## config.mk

```make
export PLATFORM = asap7
export DESIGN_NAME = d16_xalu
export DESIGN_NICKNAME = d
export VERILOG_FILES = /design/src/rtl/d16_xalu_pkg.sv /design/src/rtl/d16_xalu_iter.sv /design/src/rtl/d16_xalu.sv
export SDC_FILE = /design/constraint.sdc
export NUM_CORES = 1
export LEC_CHECK = 0
export BUFFER_PORTS_ARGS = -buffer_cell BUFx2_ASAP7_75t_R
export CAP_MARGIN = 20
export CORE_MARGIN = 1
export CORE_UTILIZATION = 48
export CORNER = BC
export DETAILED_ROUTE_END_ITERATION = 8
export PLACE_DENSITY = 0.69
export SYNTH_ARGS = -nofsm -noshare
export SYNTH_HDL_FRONTEND = slang
export SYNTH_SLANG_ARGS = --single-unit
export TNS_END_PERCENT = 10
```

## constraint.sdc

```tcl
# times in ps, capacitances in fF
create_clock -name sys_clk -period 510 [get_ports sys_clk]
set_clock_uncertainty 20 [all_clocks]
set_input_delay 153 -clock sys_clk [delete_from_list [all_inputs] [get_ports sys_clk]]
set_output_delay 153 -clock sys_clk [all_outputs]
set_load 2 [all_outputs]
```

## src/rtl/d16_xalu_pkg.sv

```systemverilog
// Shared op codes, FSM state encoding and the iterative-op classifier for d16_xalu.
package d16_xalu_pkg;

  localparam logic [3:0] OP_NOP = 4'd0;
  localparam logic [3:0] OP_ADD = 4'd1;
  localparam logic [3:0] OP_SUB = 4'd2;
  localparam logic [3:0] OP_SHL = 4'd3;
  localparam logic [3:0] OP_SHR = 4'd4;
  localparam logic [3:0] OP_OR  = 4'd5;
  localparam logic [3:0] OP_AND = 4'd6;
  localparam logic [3:0] OP_EQ  = 4'd7;
  localparam logic [3:0] OP_LE  = 4'd8;
  localparam logic [3:0] OP_GE  = 4'd9;
  localparam logic [3:0] OP_LT  = 4'd10;
  localparam logic [3:0] OP_GT  = 4'd11;
  localparam logic [3:0] OP_XOR = 4'd12;
  localparam logic [3:0] OP_MUL = 4'd13;
  localparam logic [3:0] OP_DIV = 4'd14;
  localparam logic [3:0] OP_MOD = 4'd15;

  typedef enum logic {
    IDLE = 1'b0,
    ITER = 1'b1
  } state_t;

  // Only the zero-ness of b matters, so callers may pass any zero-extended view of it.
  function automatic logic is_iter(input logic [3:0] op, input logic [63:0] b);
    return (op == OP_MUL) || (((op == OP_DIV) || (op == OP_MOD)) && (b != 64'd0));
  endfunction

endpackage

```

## src/rtl/d16_xalu_iter.sv

```systemverilog
// Shift-add multiplier / restoring divider, one step per cycle, WIDTH steps per op.
// done is high during the final step; *_nxt carry that step's result combinationally.
module d16_xalu_iter
  import d16_xalu_pkg::*;
#(
  parameter int WIDTH = 16
) (
  input  logic             clk,
  input  logic             rst,
  input  logic             start,
  input  logic [3:0]       start_op,
  input  logic             step,
  input  logic [WIDTH-1:0] a,
  input  logic [WIDTH-1:0] b,
  output logic             done,
  output logic [WIDTH-1:0] acc_nxt,
  output logic [WIDTH-1:0] sh_nxt
);

  localparam int CW = $clog2(WIDTH) + 1;
  localparam logic [CW-1:0] LAST = CW'(WIDTH - 1);
  localparam logic [CW-1:0] FULL = CW'(WIDTH);

  logic             mul_q;
  logic [WIDTH-1:0] acc_q;  // product high half, or partial remainder
  logic [WIDTH-1:0] sh_q;   // multiplier shifting out, or dividend in / quotient out
  logic [WIDTH-1:0] opd_q;  // multiplicand or divisor
  logic [CW-1:0]    cnt_q;

  logic [WIDTH:0] sum;
  logic [WIDTH:0] trial;
  logic           ge;

  always_comb begin
    sum   = {1'b0, acc_q} + (sh_q[0] ? {1'b0, opd_q} : '0);
    trial = {acc_q, sh_q[WIDTH-1]};
    ge    = trial >= {1'b0, opd_q};
    if (mul_q) begin
      acc_nxt = sum[WIDTH:1];
      sh_nxt  = {sum[0], sh_q[WIDTH-1:1]};
    end else begin
      acc_nxt = ge ? WIDTH'(trial - {1'b0, opd_q}) : trial[WIDTH-1:0];
      sh_nxt  = {sh_q[WIDTH-2:0], ge};
    end
  end

  assign done = step && (cnt_q == LAST);

  always_ff @(posedge clk or posedge rst) begin
    if (rst) begin
      mul_q <= 1'b0;
      acc_q <= '0;
      sh_q  <= '0;
      opd_q <= '0;
      cnt_q <= '0;
    end else if (start) begin
      mul_q <= (start_op == OP_MUL);
      acc_q <= '0;
      sh_q  <= (start_op == OP_MUL) ? b : a;
      opd_q <= (start_op == OP_MUL) ? a : b;
      cnt_q <= '0;
    end else if (step) begin
      acc_q <= acc_nxt;
      sh_q  <= sh_nxt;
      if (cnt_q != FULL) cnt_q <= cnt_q + CW'(1);
    end
  end

endmodule

```

## src/rtl/d16_xalu.sv

```systemverilog
// Multi-cycle d16 ALU: single-cycle ops complete one edge after accept, MUL/DIV/MOD take WIDTH+1.
// in_ready drops while an iterative op runs; there is no output back-pressure.
module d16_xalu
  import d16_xalu_pkg::*;
#(
  parameter int WIDTH = 16
) (
  input  logic             sys_clk,
  input  logic             sys_rst,
  input  logic             in_valid,
  output logic             in_ready,
  input  logic [3:0]       op,
  input  logic [WIDTH-1:0] a,
  input  logic [WIDTH-1:0] b,
  output logic             out_valid,
  output logic [WIDTH-1:0] s,
  output logic             n,
  output logic             z,
  output logic             c,
  output logic             o
);

  localparam int SW = $clog2(WIDTH);
  localparam logic [WIDTH:0] WLIM = (WIDTH + 1)'(WIDTH);

  state_t     state;
  logic [3:0] op_q;
  logic       accept;
  logic       go_iter;
  logic       step_done;

  logic [WIDTH-1:0] it_acc;
  logic [WIDTH-1:0] it_sh;
  logic [WIDTH-1:0] it_s;
  logic             it_o;

  logic [WIDTH-1:0] sc_s;
  logic             sc_c;
  logic             sc_o;
  logic [WIDTH:0]   add_r;
  logic [WIDTH:0]   sub_r;
  logic [WIDTH:0]   shl_r;
  logic [WIDTH:0]   shr_r;
  logic [SW-1:0]    sh;
  logic             sh_big;

  assign in_ready = (state == IDLE);
  assign accept   = in_valid && in_ready;
  assign go_iter  = accept && is_iter(op, 64'(|b));

  d16_xalu_iter #(.WIDTH(WIDTH)) u_iter (
    .clk      (sys_clk),
    .rst      (sys_rst),
    .start    (go_iter),
    .start_op (op),
    .step     (state == ITER),
    .a        (a),
    .b        (b),
    .done     (step_done),
    .acc_nxt  (it_acc),
    .sh_nxt   (it_sh)
  );

  // The extra bit on each shift catches the last bit shifted out; it stays 0 for a zero shift.
  always_comb begin
    sh     = b[SW-1:0];
    sh_big = {1'b0, b} >= WLIM;
    add_r  = {1'b0, a} + {1'b0, b};
    sub_r  = {1'b0, a} - {1'b0, b};
    shl_r  = {1'b0, a} << sh;
    shr_r  = {a, 1'b0} >> sh;
    sc_s   = '0;
    sc_c   = 1'b0;
    sc_o   = 1'b0;
    case (op)
      OP_ADD: begin
        sc_s = add_r[WIDTH-1:0];
        sc_c = add_r[WIDTH];
        sc_o = (a[WIDTH-1] == b[WIDTH-1]) && (add_r[WIDTH-1] != a[WIDTH-1]);
      end
      OP_SUB: begin
        sc_s = sub_r[WIDTH-1:0];
        sc_c = sub_r[WIDTH];
        sc_o = (a[WIDTH-1] != b[WIDTH-1]) && (sub_r[WIDTH-1] != a[WIDTH-1]);
      end
      OP_SHL: begin
        if (!sh_big) begin
          sc_s = shl_r[WIDTH-1:0];
          sc_c = shl_r[WIDTH];
        end
      end
      OP_SHR: begin
        if (!sh_big) begin
          sc_s = shr_r[WIDTH:1];
          sc_c = shr_r[0];
        end
      end
      OP_OR:  sc_s = a | b;
      OP_AND: sc_s = a & b;
      OP_XOR: sc_s = a ^ b;
      OP_EQ:  sc_s = WIDTH'(a == b);
      OP_LE:  sc_s = WIDTH'(a <= b);
      OP_GE:  sc_s = WIDTH'(a >= b);
      OP_LT:  sc_s = WIDTH'(a < b);
      OP_GT:  sc_s = WIDTH'(a > b);
      // DIV/MOD only reach this path with b == 0.
      OP_DIV: begin
        sc_s = '1;
        sc_o = 1'b1;
      end
      OP_MOD: begin
        sc_s = a;
        sc_o = 1'b1;
      end
      default: ;
    endcase
  end

  always_comb begin
    it_s = it_sh;
    it_o = 1'b0;
    if (op_q == OP_MUL) it_o = |it_acc;
    else if (op_q == OP_MOD) it_s = it_acc;
  end

  always_ff @(posedge sys_clk or posedge sys_rst) begin
    if (sys_rst) begin
      state     <= IDLE;
      op_q      <= OP_NOP;
      out_valid <= 1'b0;
      s         <= '0;
      n         <= 1'b0;
      z         <= 1'b0;
      c         <= 1'b0;
      o         <= 1'b0;
    end else begin
      out_valid <= 1'b0;
      case (state)
        IDLE: begin
          if (accept) begin
            if (go_iter) begin
              state <= ITER;
              op_q  <= op;
            end else begin
              out_valid <= 1'b1;
              if (op != OP_NOP) begin
                s <= sc_s;
                n <= sc_s[WIDTH-1];
                z <= ~|sc_s;
                c <= sc_c;
                o <= sc_o;
              end
            end
          end
        end
        ITER: begin
          if (step_done) begin
            state     <= IDLE;
            out_valid <= 1'b1;
            s         <= it_s;
            n         <= it_s[WIDTH-1];
            z         <= ~|it_s;
            c         <= 1'b0;
            o         <= it_o;
          end
        end
      endcase
    end
  end

endmodule
```

Yosys cells after proc, flatten, opt, wreduce, memory -nomap -nowiden
Cells that the tools add are included.
- input port bits: 39
- output and inout bits: 22
- register bits: 80
- word-level logic and storage cells: 135
- magnitude comparators: 6
- reductions and logical operators: 21
- shifts and indexed selects: 2
- mux-type cells: 56
- equality and inequality tests: 28
- bitwise operators: 4
- $add $sub $neg: 5
- operators by type and width (operator ; count):
    $mux 16 ; 18
    $pmux 16 s14 ; 1
    $reduce_or 16->1 ; 4
    $eq 4x4->1 const B ; 10
    $add 16x16->17 ; 2
    $pmux 16 s2 ; 1
    $mux 1 ; 25
    $ge 17x16->1 ; 1
    $shl 16x4->17 ; 1
    $shr 17x4->17 ; 1
    $sub 16x16->17 ; 1
    $and 16x16->16 ; 1
    $eq 16x16->1 ; 1
    $eq 4x3->1 const B ; 4
    $ge 16x16->1 ; 1
    $ge 16x5->1 const B ; 1
    $gt 16x16->1 ; 1
    $le 16x16->1 ; 1
    $lt 16x16->1 ; 1
    $or 16x16->16 ; 1
    $sub 16x16->16 ; 1
    $xor 16x16->16 ; 1
    $mux 5 ; 3
    $pmux 1 s2 ; 6
    21 further kinds ; 34

Longest topological paths before layout
Gate-level depths: netlist of the first run.
- depth in word-level cells: 9
- gate-level depth with buffers: 17
- depth with buffers taken out: 15

Hierarchy
Synthesis of the first run repeated with hierarchy kept, for this count alone.
- cell total of the unflattened synthesis: 1587
- area, all modules: 180.559 µm²
- modules (own cells, without submodules) (module ; sequential area each (µm²) ; cells an instance ; area an instance (µm²) ; times used):
    d16_xalu ; 9.477 ; 875 ; 94.056 ; 1
    d16_xalu_iter ; 20.470 ; 712 ; 86.503 ; 1

Worst setup path after synthesis of the first run
OpenSTA, ideal clock, no wires.
- kind: input to register
- from: in b[0]
- to: reg z
- data required time: 475.3 ps
- arrival: 496.3 ps
- library setup time: 14.7 ps
- path buffers: 3
- stages: 15
- slack: -21.0 ps
- cell sequence: BUFx2 -> BUFx2 -> BUFx2 -> AND2x2 -> FAx1 -> MAJx2 -> OA21x2 -> XNOR2x2 -> AO222x2 -> AOI21x1 -> AND4x1 -> AND4x1 -> AND5x1 -> AND5x2 -> AO211x2
- cells in the longest elaborated chain, start to end: 9
- elaborated cells on any way between the ends: 28
- classes of those cells: add/sub: 2; order compare: 5; eq/ne: 2; shift: 2; mux: 7; bitwise: 3; reduce/logical: 7
- RTL lines (what ; line ; source):
    start, declared ; d16_xalu.sv:14 ; input logic [WIDTH-1:0] b,
    $ge 16x5->1 (tied with other cells) ; d16_xalu.sv:67 ; sh_big = {1'b0, b} >= WLIM;
    $mux 16, on equally long branches ; d16_xalu.sv:93, d16_xalu.sv:87 ;
    $pmux 16 s14 ; d16_xalu.sv:75 ; case (op)
    $reduce_or 16->1 ; d16_xalu.sv:149 ; z <= ~|sc_s;
    $logic_not 1->1 ; d16_xalu.sv:149 ;
    $mux 1 ; d16_xalu.sv:146 ; if (op != OP_NOP) begin
    $mux 1 ; d16_xalu.sv:141 ; if (go_iter) begin
    $mux 1 ; d16_xalu.sv:140 ; if (accept) begin
    $pmux 1 s2 ; d16_xalu.sv:138 ; case (state)
    end signal, assigned ; d16_xalu.sv:149 ;
    end signal, assigned ; d16_xalu.sv:162 ; z <= ~|it_s;
    end, declared ; d16_xalu.sv:18 ; output logic z,
Parallel ways exist; a longest one is shown, timed or not. The select of a mux whose other input is x is not followed.
A chain may end at the register's enable or synchronous reset.

Worst setup path in the final report of the first run
Ends and elaborated chain as after synthesis.

==> impl_metrics.py, run 1 <==
metrics = {
    "grt": {
        "grt_pass1_wl_mm": 7.42,
        "grt_pass1_vias": 13400,
        "grt_use_total_pct": 12.7,
        "grt-ovfl-total": 0,
        "grt_start_max_net_pins": 49,
    },
    "clocking": {
        "cts_sinks": 79,
        "clk_path_buf_depth": 2,
        "cts_tree": "built",
        "cts_resized": 0,
        "htreeDepth": 3,
        "numCtsBuffers": 9,
        "cts_root_buf": "BUFx4",
        "clk_latency_ps": 50,
        "cts_setup_buffers": 0,
        "holdBufCountCts": 0,
        "clkTransAtPathRegs_ps": 19,
    },
    "yosys": {
        "ys_ff_latch": 79,
        "synthesis.area_um2": 181,
        "yosysTopAreaCell": "DFFASRHQNx1",
        "ys_seq_area_share_pct": 16.6,
        "yosysMostFrequentCell": "AO21x1",
        "synth-async-reset-ratio_pct": 100,
        "ys.warnings.count": 1,
        "synth_cell_type_count": 47,
        "ys_top_cells_by_count": "AO21x1, BUFx2, INVx1, AND2x2, NAND2x1",
        "synth_area_leaders": "DFFASRHQNx1, AO21x1, XNOR2x2",
        "syn_area_per_cell_um2": 0.116,
        "synth_ff_type": "DFFASRHQNx1",
        "synthCells": 1562,
        "synth.top_cell.area_share_pct": 16.6,
    },
    "status": {
        "status": "finished clean",
    },
    "sta": {
        "tns_ps": 0,
        "slew_violations": 0,
        "finalCriticalPeriod_ps": 467,
        "fin_crit_sh_pct": 91.5,
        "worstMarginPinSlew_ps": 201,
        "final_hold_viol_count": 0,
        "setup_viol": 0,
        "fmax_mhz": 2140,
        "rsz0062_at_grt": "no",
        "timing.slew.headroom_pct": 37.3,
    },
    "worst_setup_path": {
        "regToRegSetupSlack_ps": 50,
        "arrival_ps": 482,
        "start_kind": "input port",
        "crit_fanout": 4,
        "crit_type": "in -> reg",
        "crit_path_end_kind": "register",
        "required_ps": 525,
    },
    "pwr": {
        "combPwrFrac_pct": 76.2,
        "peakVddDrop_uv": 5370,
        "leakage_nw": 118,
        "switchingPower_mw": 1.40,
        "switching_share_pct": 47.1,
        "pwr-share-seq_pct": 17.9,
        "intPower_mw": 1.58,
        "p_total_mw": 2.98,
        "p_per_area_nw_per_um2": 15500,
        "pwr-share-clk_pct": 5.9,
    },
    "die": {
        "coreArea_um2": 371,
        "dieArea_um2": 458,
        "num_io_pins": 61,
        "start_util_pct": 48.7,
        "chipWidth_um": 21.4,
        "die_h_um": 21.4,
        "placementRows": 71,
    },
    "place": {
        "gp_congestion": 0.623,
        "io_buffer_count": 60,
        "hpwl_mm": 3.86,
        "dp.cells": 1785,
    },
    "final_layout": {
        "final_util_pct": 52.0,
        "drive_above_1_share_pct": 38.7,
        "finalNetCount": 1697,
        "finalNonFillerCells": 1801,
        "diodes": 0,
        "syn_to_final_growth_pct": 6.60,
    },
    "min_path": {
        "min_path_type": "reg -> reg",
    },
    "drt": {
        "drt_iter0_drc": 393,
        "dr.pass1.iters": 5,
        "drc": 0,
        "vias_per_cell": 8.72,
        "vias": 15700,
        "routed_wirelength_mm": 4.92,
        "detail-route-antenna-nets": 0,
        "routedWlPerCell_um": 2.73,
    },
    "flow_run": {
        "cap_viol_max_count": 0,
    },
}
## stage by stage
step	cell area (um2)	worst slack, ps	hold WS [ps]
floorplan	184	0.569	15.3
global placement	190	-0.133	16.5
detailed placement	190	-2.22	16.6
CTS	193	49.6	17.0
global route	193	39.8	18.7
finish	193	43.3	17.2
## metal layers
layer	global-route usage, %	wire (um)	vias to the layer above
M4	3.22	690	67
M5	1.51	55	4
M6	0	2	0
M7	0	0	-
M3	25.6	2420	1295
M2	31.0	1750	8633
M1	-	-	5708
## kinds of logic (layout without fill, tap and decap cells)
family | Yosys count | count (layout) | share of synthesized area, %
adders and majority gates | 43 | 43 | 3.28
xor gates and xnor gates | 93 | 93 | 8.26
buffers and inverters | 287 | 306 | 9.55
and+or+nand+nor | 483 | 483 | 24.5
DFF | 79 | 79 | 16.6
AOI/OAI and AO/OA | 576 | 576 | 37.9
other | 1 | 79 | 0.0242
## area by class of cell
cell class,instances,area (um2)
Tap cell,142,4.14
Clock buffer,12,1.56
Timing Repair Buffer,157,13.6
Inverter,133,5.85
Multi-Input combinational cell,1195,133
Sequential cell,79,29.9
Fill cell,2047,178
Clock inverter,4,0.598
Tie cell,79,3.46
## cells in the final DEF, fill, tap and decap left out, types with 33 or more instances in the layout
cell / count
AND3x1: 47
INVx1: 131
AO21x1: 167
AO221x1: 61
OR3x1: 58
XNOR2x2: 72
NAND2x1: 89
MAJx2: 39
OAI21x1: 55
OA211x2: 58
AOI21x1: 33
OA21x2: 81
AND2x2: 118
TIEHIx1: 79
BUFx2: 60
NOR2x1: 71
OR2x2: 36
DFFASRHQNx1: 79
BUFx3: 85
## sequential cells by signal (all words and copies together) (netlist names)
register	flops
u_iter.mul_q	1
state	1
op_q	4
u_iter.acc_q	16
u_iter.sh_q	16
s	16
out_valid	1
z	1
u_iter.opd_q	16
o	1
u_iter.cnt_q	5
c	1
## path summary, 6_finish.rpt
check | startpoint | end | cells after the start
setup reg to reg | u_iter.acc_q[5] | o | 12
setup / recovery | b[0] | z | 16
hold reg to reg | op_q[3] | op_q[3] | 1
max in group asynchronous | sys_rst | u_iter.mul_q | 3
hold / removal | op_q[3] | op_q[3] | 1
min in group asynchronous | sys_rst | u_iter.cnt_q[2] | 2
## critical path, stage by stage
cell and delay [ps]:
BUFx2 15, NAND2x2 12, INVx2 9, FAx1 20
INVx1 12, AO21x1 19, AO221x1 20, OA211x2 31
AO21x1 21, AO32x1 28, AO221x1 27, OAI21x1 6
AND3x1 20, AND5x1 32, AND5x2 30, AO211x2 21
## power groups by stage
stage | clock network [mW] | registers [mW] | logic [mW]
final | 0.175 | 0.534 | 2.27
after global routing | 0.182 | 0.543 | 2.35
after CTS | 0.175 | 0.533 | 2.25
after detailed placement | 0 | 0.540 | 2.25
after global placement | 0 | 0.538 | 2.23
after floorplan | 0 | 0.446 | 2.07
Power figures use the tool's default switching activity.
==> run 2, diff against run 1 <==
- CORE_UTILIZATION: 48 -> 50
- PLACE_DENSITY: 0.69 -> 0.72
- REMOVE_ABC_BUFFERS: unset -> 1
==> run 2 against run 1 <==
  * Utilization up 1.6 points
  * Wire length up 1.8%
  * Register-to-register slack better by 4 ps
  * Sequential cell count unchanged
==> impl_metrics.py, run 2 (same netlist as run 1, synthesis figures left out) <==
metrics = {
    "clocking": {
        "clk_path_buf_depth": 2,
        "htreeDepth": 3,
        "numCtsBuffers": 9,
        "cts_resized": 0,
        "cts_tree": "built",
        "clkTransAtPathRegs_ps": 19,
        "clk_latency_ps": 50,
        "cts_sinks": 79,
        "cts_root_buf": "BUFx4",
        "holdBufCountCts": 0,
        "cts_setup_buffers": 0,
    },
    "sta": {
        "rsz0062_at_grt": "no",
        "setup_viol": 0,
        "fmax_mhz": 2130,
        "tns_ps": 0,
        "slew_violations": 0,
        "fin_crit_sh_pct": 92.1,
        "finalCriticalPeriod_ps": 469,
        "timing.slew.headroom_pct": 43.5,
        "worstMarginPinSlew_ps": 181,
        "final_hold_viol_count": 0,
    },
    "die": {
        "chipWidth_um": 21.0,
        "num_io_pins": 61,
        "dieArea_um2": 441,
        "die_h_um": 21.0,
        "coreArea_um2": 358,
        "start_util_pct": 50.4,
        "placementRows": 70,
    },
    "pwr": {
        "peakVddDrop_uv": 4650,
        "leakage_nw": 117,
        "p_per_area_nw_per_um2": 15600,
        "p_total_mw": 2.99,
    },
    "worst_setup_path": {
        "worstReg2RegEnd": "o",
        "startpoint": "a[0]",
        "crit_fanout": 4,
        "regToRegSetupSlack_ps": 54,
        "arrival_ps": 485,
        "rr_startpoint": "u_iter.acc_q[5]",
        "crit_type": "in -> reg",
        "crit_slowest_cell": "AO32x1",
        "required_ps": 525,
        "worstPathCellList": "BUFx2 > NAND2x1 > INVx1 > FAx1 > INVx1 > AO21x1 > AO221x1 > OA211x2 > AO21x1 > AO32x1 > AO221x1 > OAI21x1 > AND3x1 > AND5x1 > AND5x2 > AO211x2",
        "crit_path_end_kind": "register",
        "reg2reg_depth": 12,
        "slowest_delay_ps": 31,
        "start_kind": "input port",
    },
    "min_path": {
        "min_path_type": "reg -> reg",
        "holdCritStartpoint": "op_q[3]",
        "holdPathStages": 1,
        "hold-path-endpoint": "op_q[3]",
    },
    "drt": {
        "dr.pass1.iters": 5,
        "detail-route-antenna-nets": 0,
        "drt_iter0_drc": 478,
        "drc": 0,
        "routed_wirelength_mm": 5.01,
        "vias": 15700,
        "vias_per_cell": 8.74,
        "routedWlPerCell_um": 2.79,
    },
    "grt": {
        "grt_start_max_net_pins": 52,
        "grt-ovfl-total": 0,
        "grt_pass1_wl_mm": 7.54,
        "grt_use_total_pct": 13.6,
        "grt_pass1_vias": 13700,
    },
    "final_layout": {
        "fillers": 2040,
        "mostFrequentLayoutCells": "AO21x1, INVx1, AND2x2, NAND2x1, BUFx3",
        "finalNetCount": 1695,
        "layout_commonest_cell": "AO21x1",
        "syn_to_final_growth_pct": 6.21,
        "drive_above_1_share_pct": 38.5,
        "diodes": 0,
    },
    "status": {
        "status": "finished clean",
    },
    "place": {
        "hpwl_mm": 3.92,
        "gp_congestion": 0.614,
        "io_buffer_count": 60,
    },
    "flow_run": {
        "cap_viol_max_count": 0,
    },
}
## run 2: cell types whose count changed in the layout (fill, tap and decap cells not counted), sizes merged
cell     change
BUF          -1
CKINVDC      -1
## run 2: area by class of cell
cell class,count,area [um2],share of cell area (%)
Sequential cell,79,29.9,15.6
Clock buffer,13,1.79,0.935
Timing Repair Buffer,155,13.1,6.82
Clock inverter,3,0.248,0.129
Inverter,133,5.83,3.04
Tie cell,79,3.46,1.80
Multi-Input combinational cell,1195,133,69.5
Tap cell,140,4.08,2.13
## run 2: layer usage
| metal | global-route usage [%] | up-vias | wire length (um) |
|---|---|---|---|
| M1 | - | 5704 | - |
| M2 | 31.8 | 8646 | 1650 |
| M3 | 28.8 | 1243 | 2560 |
| M4 | 2.53 | 109 | 691 |
| M5 | 2.30 | 0 | 110 |
| M6 | 0 | 0 | 0 |
| M7 | 0 | - | 0 |
## run 2: per-stage QoR
| step | area, um2 | setup WS [ps] | hold WS [ps] | instances | utilization [%] |
|---|---|---|---|---|---|
| floorplan | 173 | -29.3 | 15.3 | 1486 | - |
| global placement | 190 | -3.03 | 17.0 | 1781 | 53.0 |
| finish | 192 | 40.5 | 17.5 | 1797 | 53.6 |
| detailed placement | 190 | -5.84 | 17.5 | 1781 | 53.0 |
| CTS | 192 | 46.1 | 17.8 | 1797 | 53.6 |
| global route | 192 | 36.8 | 19.0 | 1797 | 53.6 |
## run 2: report_power, final
group          total [mW]  switching [mW]  internal [mW]  leakage (nW)
combinational        2.28            1.16           1.12           106
clock               0.180          0.0865         0.0939          1.70
sequential          0.532           0.153          0.379          9.12
## run 2: worst max-delay path by stage
stage | slack (ps) | depth (start not counted) | end
after floorplan | -29 | 12 | z
after global placement | -3 | 16 | z
after detailed placement | -6 | 16 | z
after CTS | 46 | 16 | z
after global routing | 37 | 16 | z
final | 41 | 16 | z
## run 2: worst max-delay path: cells and delay by family
| kind | cells | cell delay, ps |
|---|---|---|
| buffers and inverters | 3 | 38 |
| AND/OR/NAND/NOR | 4 | 94 |
| AO/OA/AOI/OAI | 8 | 177 |
| adder cells (fa/ha/maj) | 1 | 21 |
==> run 3, diff against run 2 <==
- ABC_AREA: unset -> 1
- CTS_CLUSTER_DIAMETER: unset -> 25
- GPL_TIMING_DRIVEN: unset -> 0
==> run 3 against run 2 <==
  * Clock power shrank 12%
  * Utilization fell by 0.99 points
  * Sequential share of layout area fell by 0.15 points
  * Cell area up 0.97%
  * Sequential cell count is the same
  * Cell count grew 8.2%
  * Sequential power grew 8.1%
  * Count of clock-buffer cells in the layout decreased by 1
  * Critical path depth down 5
  * Power rose by 12%
  * Critical endpoint is now s[6]
  * Highest routed layer unchanged
==> impl_metrics.py, run 3 <==
metrics = {
    "die": {
        "dieArea_um2": 454,
        "start_util_pct": 50.5,
        "num_io_pins": 61,
        "chipWidth_um": 21.3,
        "coreArea_um2": 369,
        "placementRows": 71,
        "die_h_um": 21.3,
    },
    "worst_setup_path": {
        "rr_startpoint": "u_iter.sh_q[0]",
        "crit_path_end_kind": "register",
        "required_ps": 525,
        "start_kind": "input port",
        "worstReg2RegEnd": "o",
        "crit_type": "in -> reg",
        "arrival_ps": 508,
        "endpoint": "s[6]",
        "reg2reg_depth": 15,
        "startpoint": "b[1]",
        "crit_fanout": 32,
        "regToRegSetupSlack_ps": 82,
    },
    "place": {
        "dp_slack_ps": -89.0,
        "gp_congestion": 0.675,
        "io_buffer_count": 60,
        "hpwl_mm": 3.97,
    },
    "final_layout": {
        "fillers": 2086,
        "diodes": 0,
        "finalNetCount": 1840,
        "layout_commonest_cell": "INVx1",
        "drive_above_1_share_pct": 22.0,
        "final_util_pct": 52.6,
        "mostFrequentLayoutCells": "INVx1, AO21x1, NOR2x1, NAND2x1, AOI21x1",
        "syn_to_final_growth_pct": 4.06,
    },
    "drt": {
        "dr_wl_m3_mm": 2.50,
        "routed_wirelength_mm": 4.84,
        "drc": 0,
        "dr.pass1.iters": 4,
        "drt_iter0_drc": 386,
        "vias_per_cell": 7.87,
        "vias": 15300,
        "routed-wl-m4_um": 574,
        "routedWlPerCell_um": 2.49,
        "detail-route-antenna-nets": 0,
        "wl_m2_mm": 1.61,
    },
    "sta": {
        "fmax_mhz": 2030,
        "slew_violations": 0,
        "worstMarginPinSlew_ps": 218,
        "setup_viol": 0,
        "fin_crit_sh_pct": 96.6,
        "final_hold_viol_count": 0,
        "finalCriticalPeriod_ps": 493,
        "rsz0062_at_grt": "no",
        "setup_slack_ps": 17.2,
        "timing.slew.headroom_pct": 32.0,
    },
    "yosys": {
        "ys_ff_latch": 79,
        "synthesis.area_um2": 186,
        "ys.warnings.count": 1,
        "syn_area_per_cell_um2": 0.108,
        "synth_ff_type": "DFFASRHQNx1",
        "synth_area_leaders": "DFFASRHQNx1, AO21x1, NOR2x1",
        "synth.top_cell.area_share_pct": 16.1,
        "yosysTopAreaCell": "DFFASRHQNx1",
        "ys_top_cells_by_count": "INVx1, AO21x1, NOR2x1, NAND2x1, AOI21x1",
        "synth-async-reset-ratio_pct": 100,
        "yosysMostFrequentCell": "INVx1",
        "synth_cell_type_count": 49,
        "ys_seq_area_share_pct": 16.1,
        "synthCells": 1729,
    },
    "grt": {
        "grt_pass1_wl_mm": 7.35,
        "grt_pass1_vias": 13600,
        "grt_start_max_net_pins": 41,
        "grt-ovfl-total": 0,
        "grt_use_total_pct": 12.7,
    },
    "status": {
        "status": "finished clean",
    },
    "flow_run": {
        "cap_viol_max_count": 0,
    },
    "clocking": {
        "holdBufCountCts": 0,
        "clkTransAtPathRegs_ps": 20,
        "clk_path_buf_depth": 2,
        "cts_setup_buffers": 0,
        "cts_tree": "built",
        "cts_root_buf": "BUFx4",
        "cts_sinks": 79,
        "clk_latency_ps": 49,
        "htreeDepth": 3,
        "numCtsBuffers": 9,
    },
    "pwr": {
        "peakVddDrop_uv": 6520,
        "leakage_nw": 112,
        "p_per_area_nw_per_um2": 17300,
    },
    "min_path": {
        "min_path_type": "reg -> reg",
    },
}
==> run 3: cell count changes after synthesis, sizes merged, moves of 50 or more <==
cell   before  now
NOR2       72  218
INV       133  260
AOI21      33  122
NAND2      90  176
BUF       154   85
OAI21      55  118
OR3        58    7
XNOR2      72   22
==> run 3: worst min path at each step <==
stage / start / endpoint / slack, ps / depth (start not counted)
after floorplan: c / c / 17 / 1
after global placement: c / c / 18 / 1
after detailed placement: c / c / 19 / 1
after CTS: c / c / 19 / 1
after global routing: c / c / 20 / 1
final: c / c / 19 / 1
==> run 3: cell type report <==
class | instances | area, um2 | area share [%]
tie cells | 79 | 3.46 | 1.78
inverters | 260 | 12.1 | 6.24
clock buffers | 12 | 1.40 | 0.722
repair buffers | 64 | 5.54 | 2.86
multi-input cells | 1304 | 137 | 70.6
flip-flops and latches | 79 | 29.9 | 15.5
clock inverters | 4 | 0.335 | 0.173
well taps | 142 | 4.14 | 2.14
==> run 3: power breakdown <==
group / total (mW) / switching [mW] / leakage, nW / internal [mW]
clock: 0.159 / 0.0874 / 1.35 / 0.0714
sequential: 0.575 / 0.181 / 8.95 / 0.394
combinational: 2.62 / 1.57 / 102 / 1.05
total: 3.35 / 1.83 / 112 / 1.52
==> run 3: routing by layer <==
metal  track usage, %  vias to the layer above  share of wire [%]
M2               28.9                     8326                 33
M7                  0                        -                  0
M1                  -                     5767                  -
M3               27.7                     1103                 52
M4               1.75                      108                 12
M6                  0                        0                  0
M5               3.14                        0                3.2
==> run 3: timing repair <==
item                                   CTS  global route
gates resized for setup                  4             0
endpoints found under the hold margin    0             0
setup endpoints to repair               17             0
==> run 3: logic make-up after synthesis <==
logic type               after synthesis  synth area share, %
AND/OR/NAND/NOR                      629                 31.9
flip-flops                            79                 16.1
XOR/XNOR                              57                 4.97
adder cells (fa/ha/maj)               14                 1.14
AO/OA/AOI/OAI                        604                 35.4
other                                  1               0.0235
buffers and inverters                345                 10.5
==> run 3: through the flow <==
step | power [mW] | hold slack (ps) | cells | TNS (ps) | area [um2]
floorplan | 2.84 | 16.9 | 1722 | 0 | 182
global placement | 3.17 | 18.2 | 1924 | -2452 | 191
detailed placement | 3.19 | 18.8 | 1928 | -2464 | 192
CTS | 3.35 | 18.9 | 1944 | 0 | 194
global route | 3.48 | 19.9 | 1944 | 0 | 194
finish | 3.35 | 19.0 | 1944 | 0 | 194
==> run 3: critical path, stage by stage <==
cell and delay (ps):
BUFx2 46, NOR2x1 47, INVx1 23, OR4x1 31, AO21x1 33, AND2x4 32
NOR2x2 40, AND2x2 39, INVx1 13, OA22x2 22, OAI21x1 6
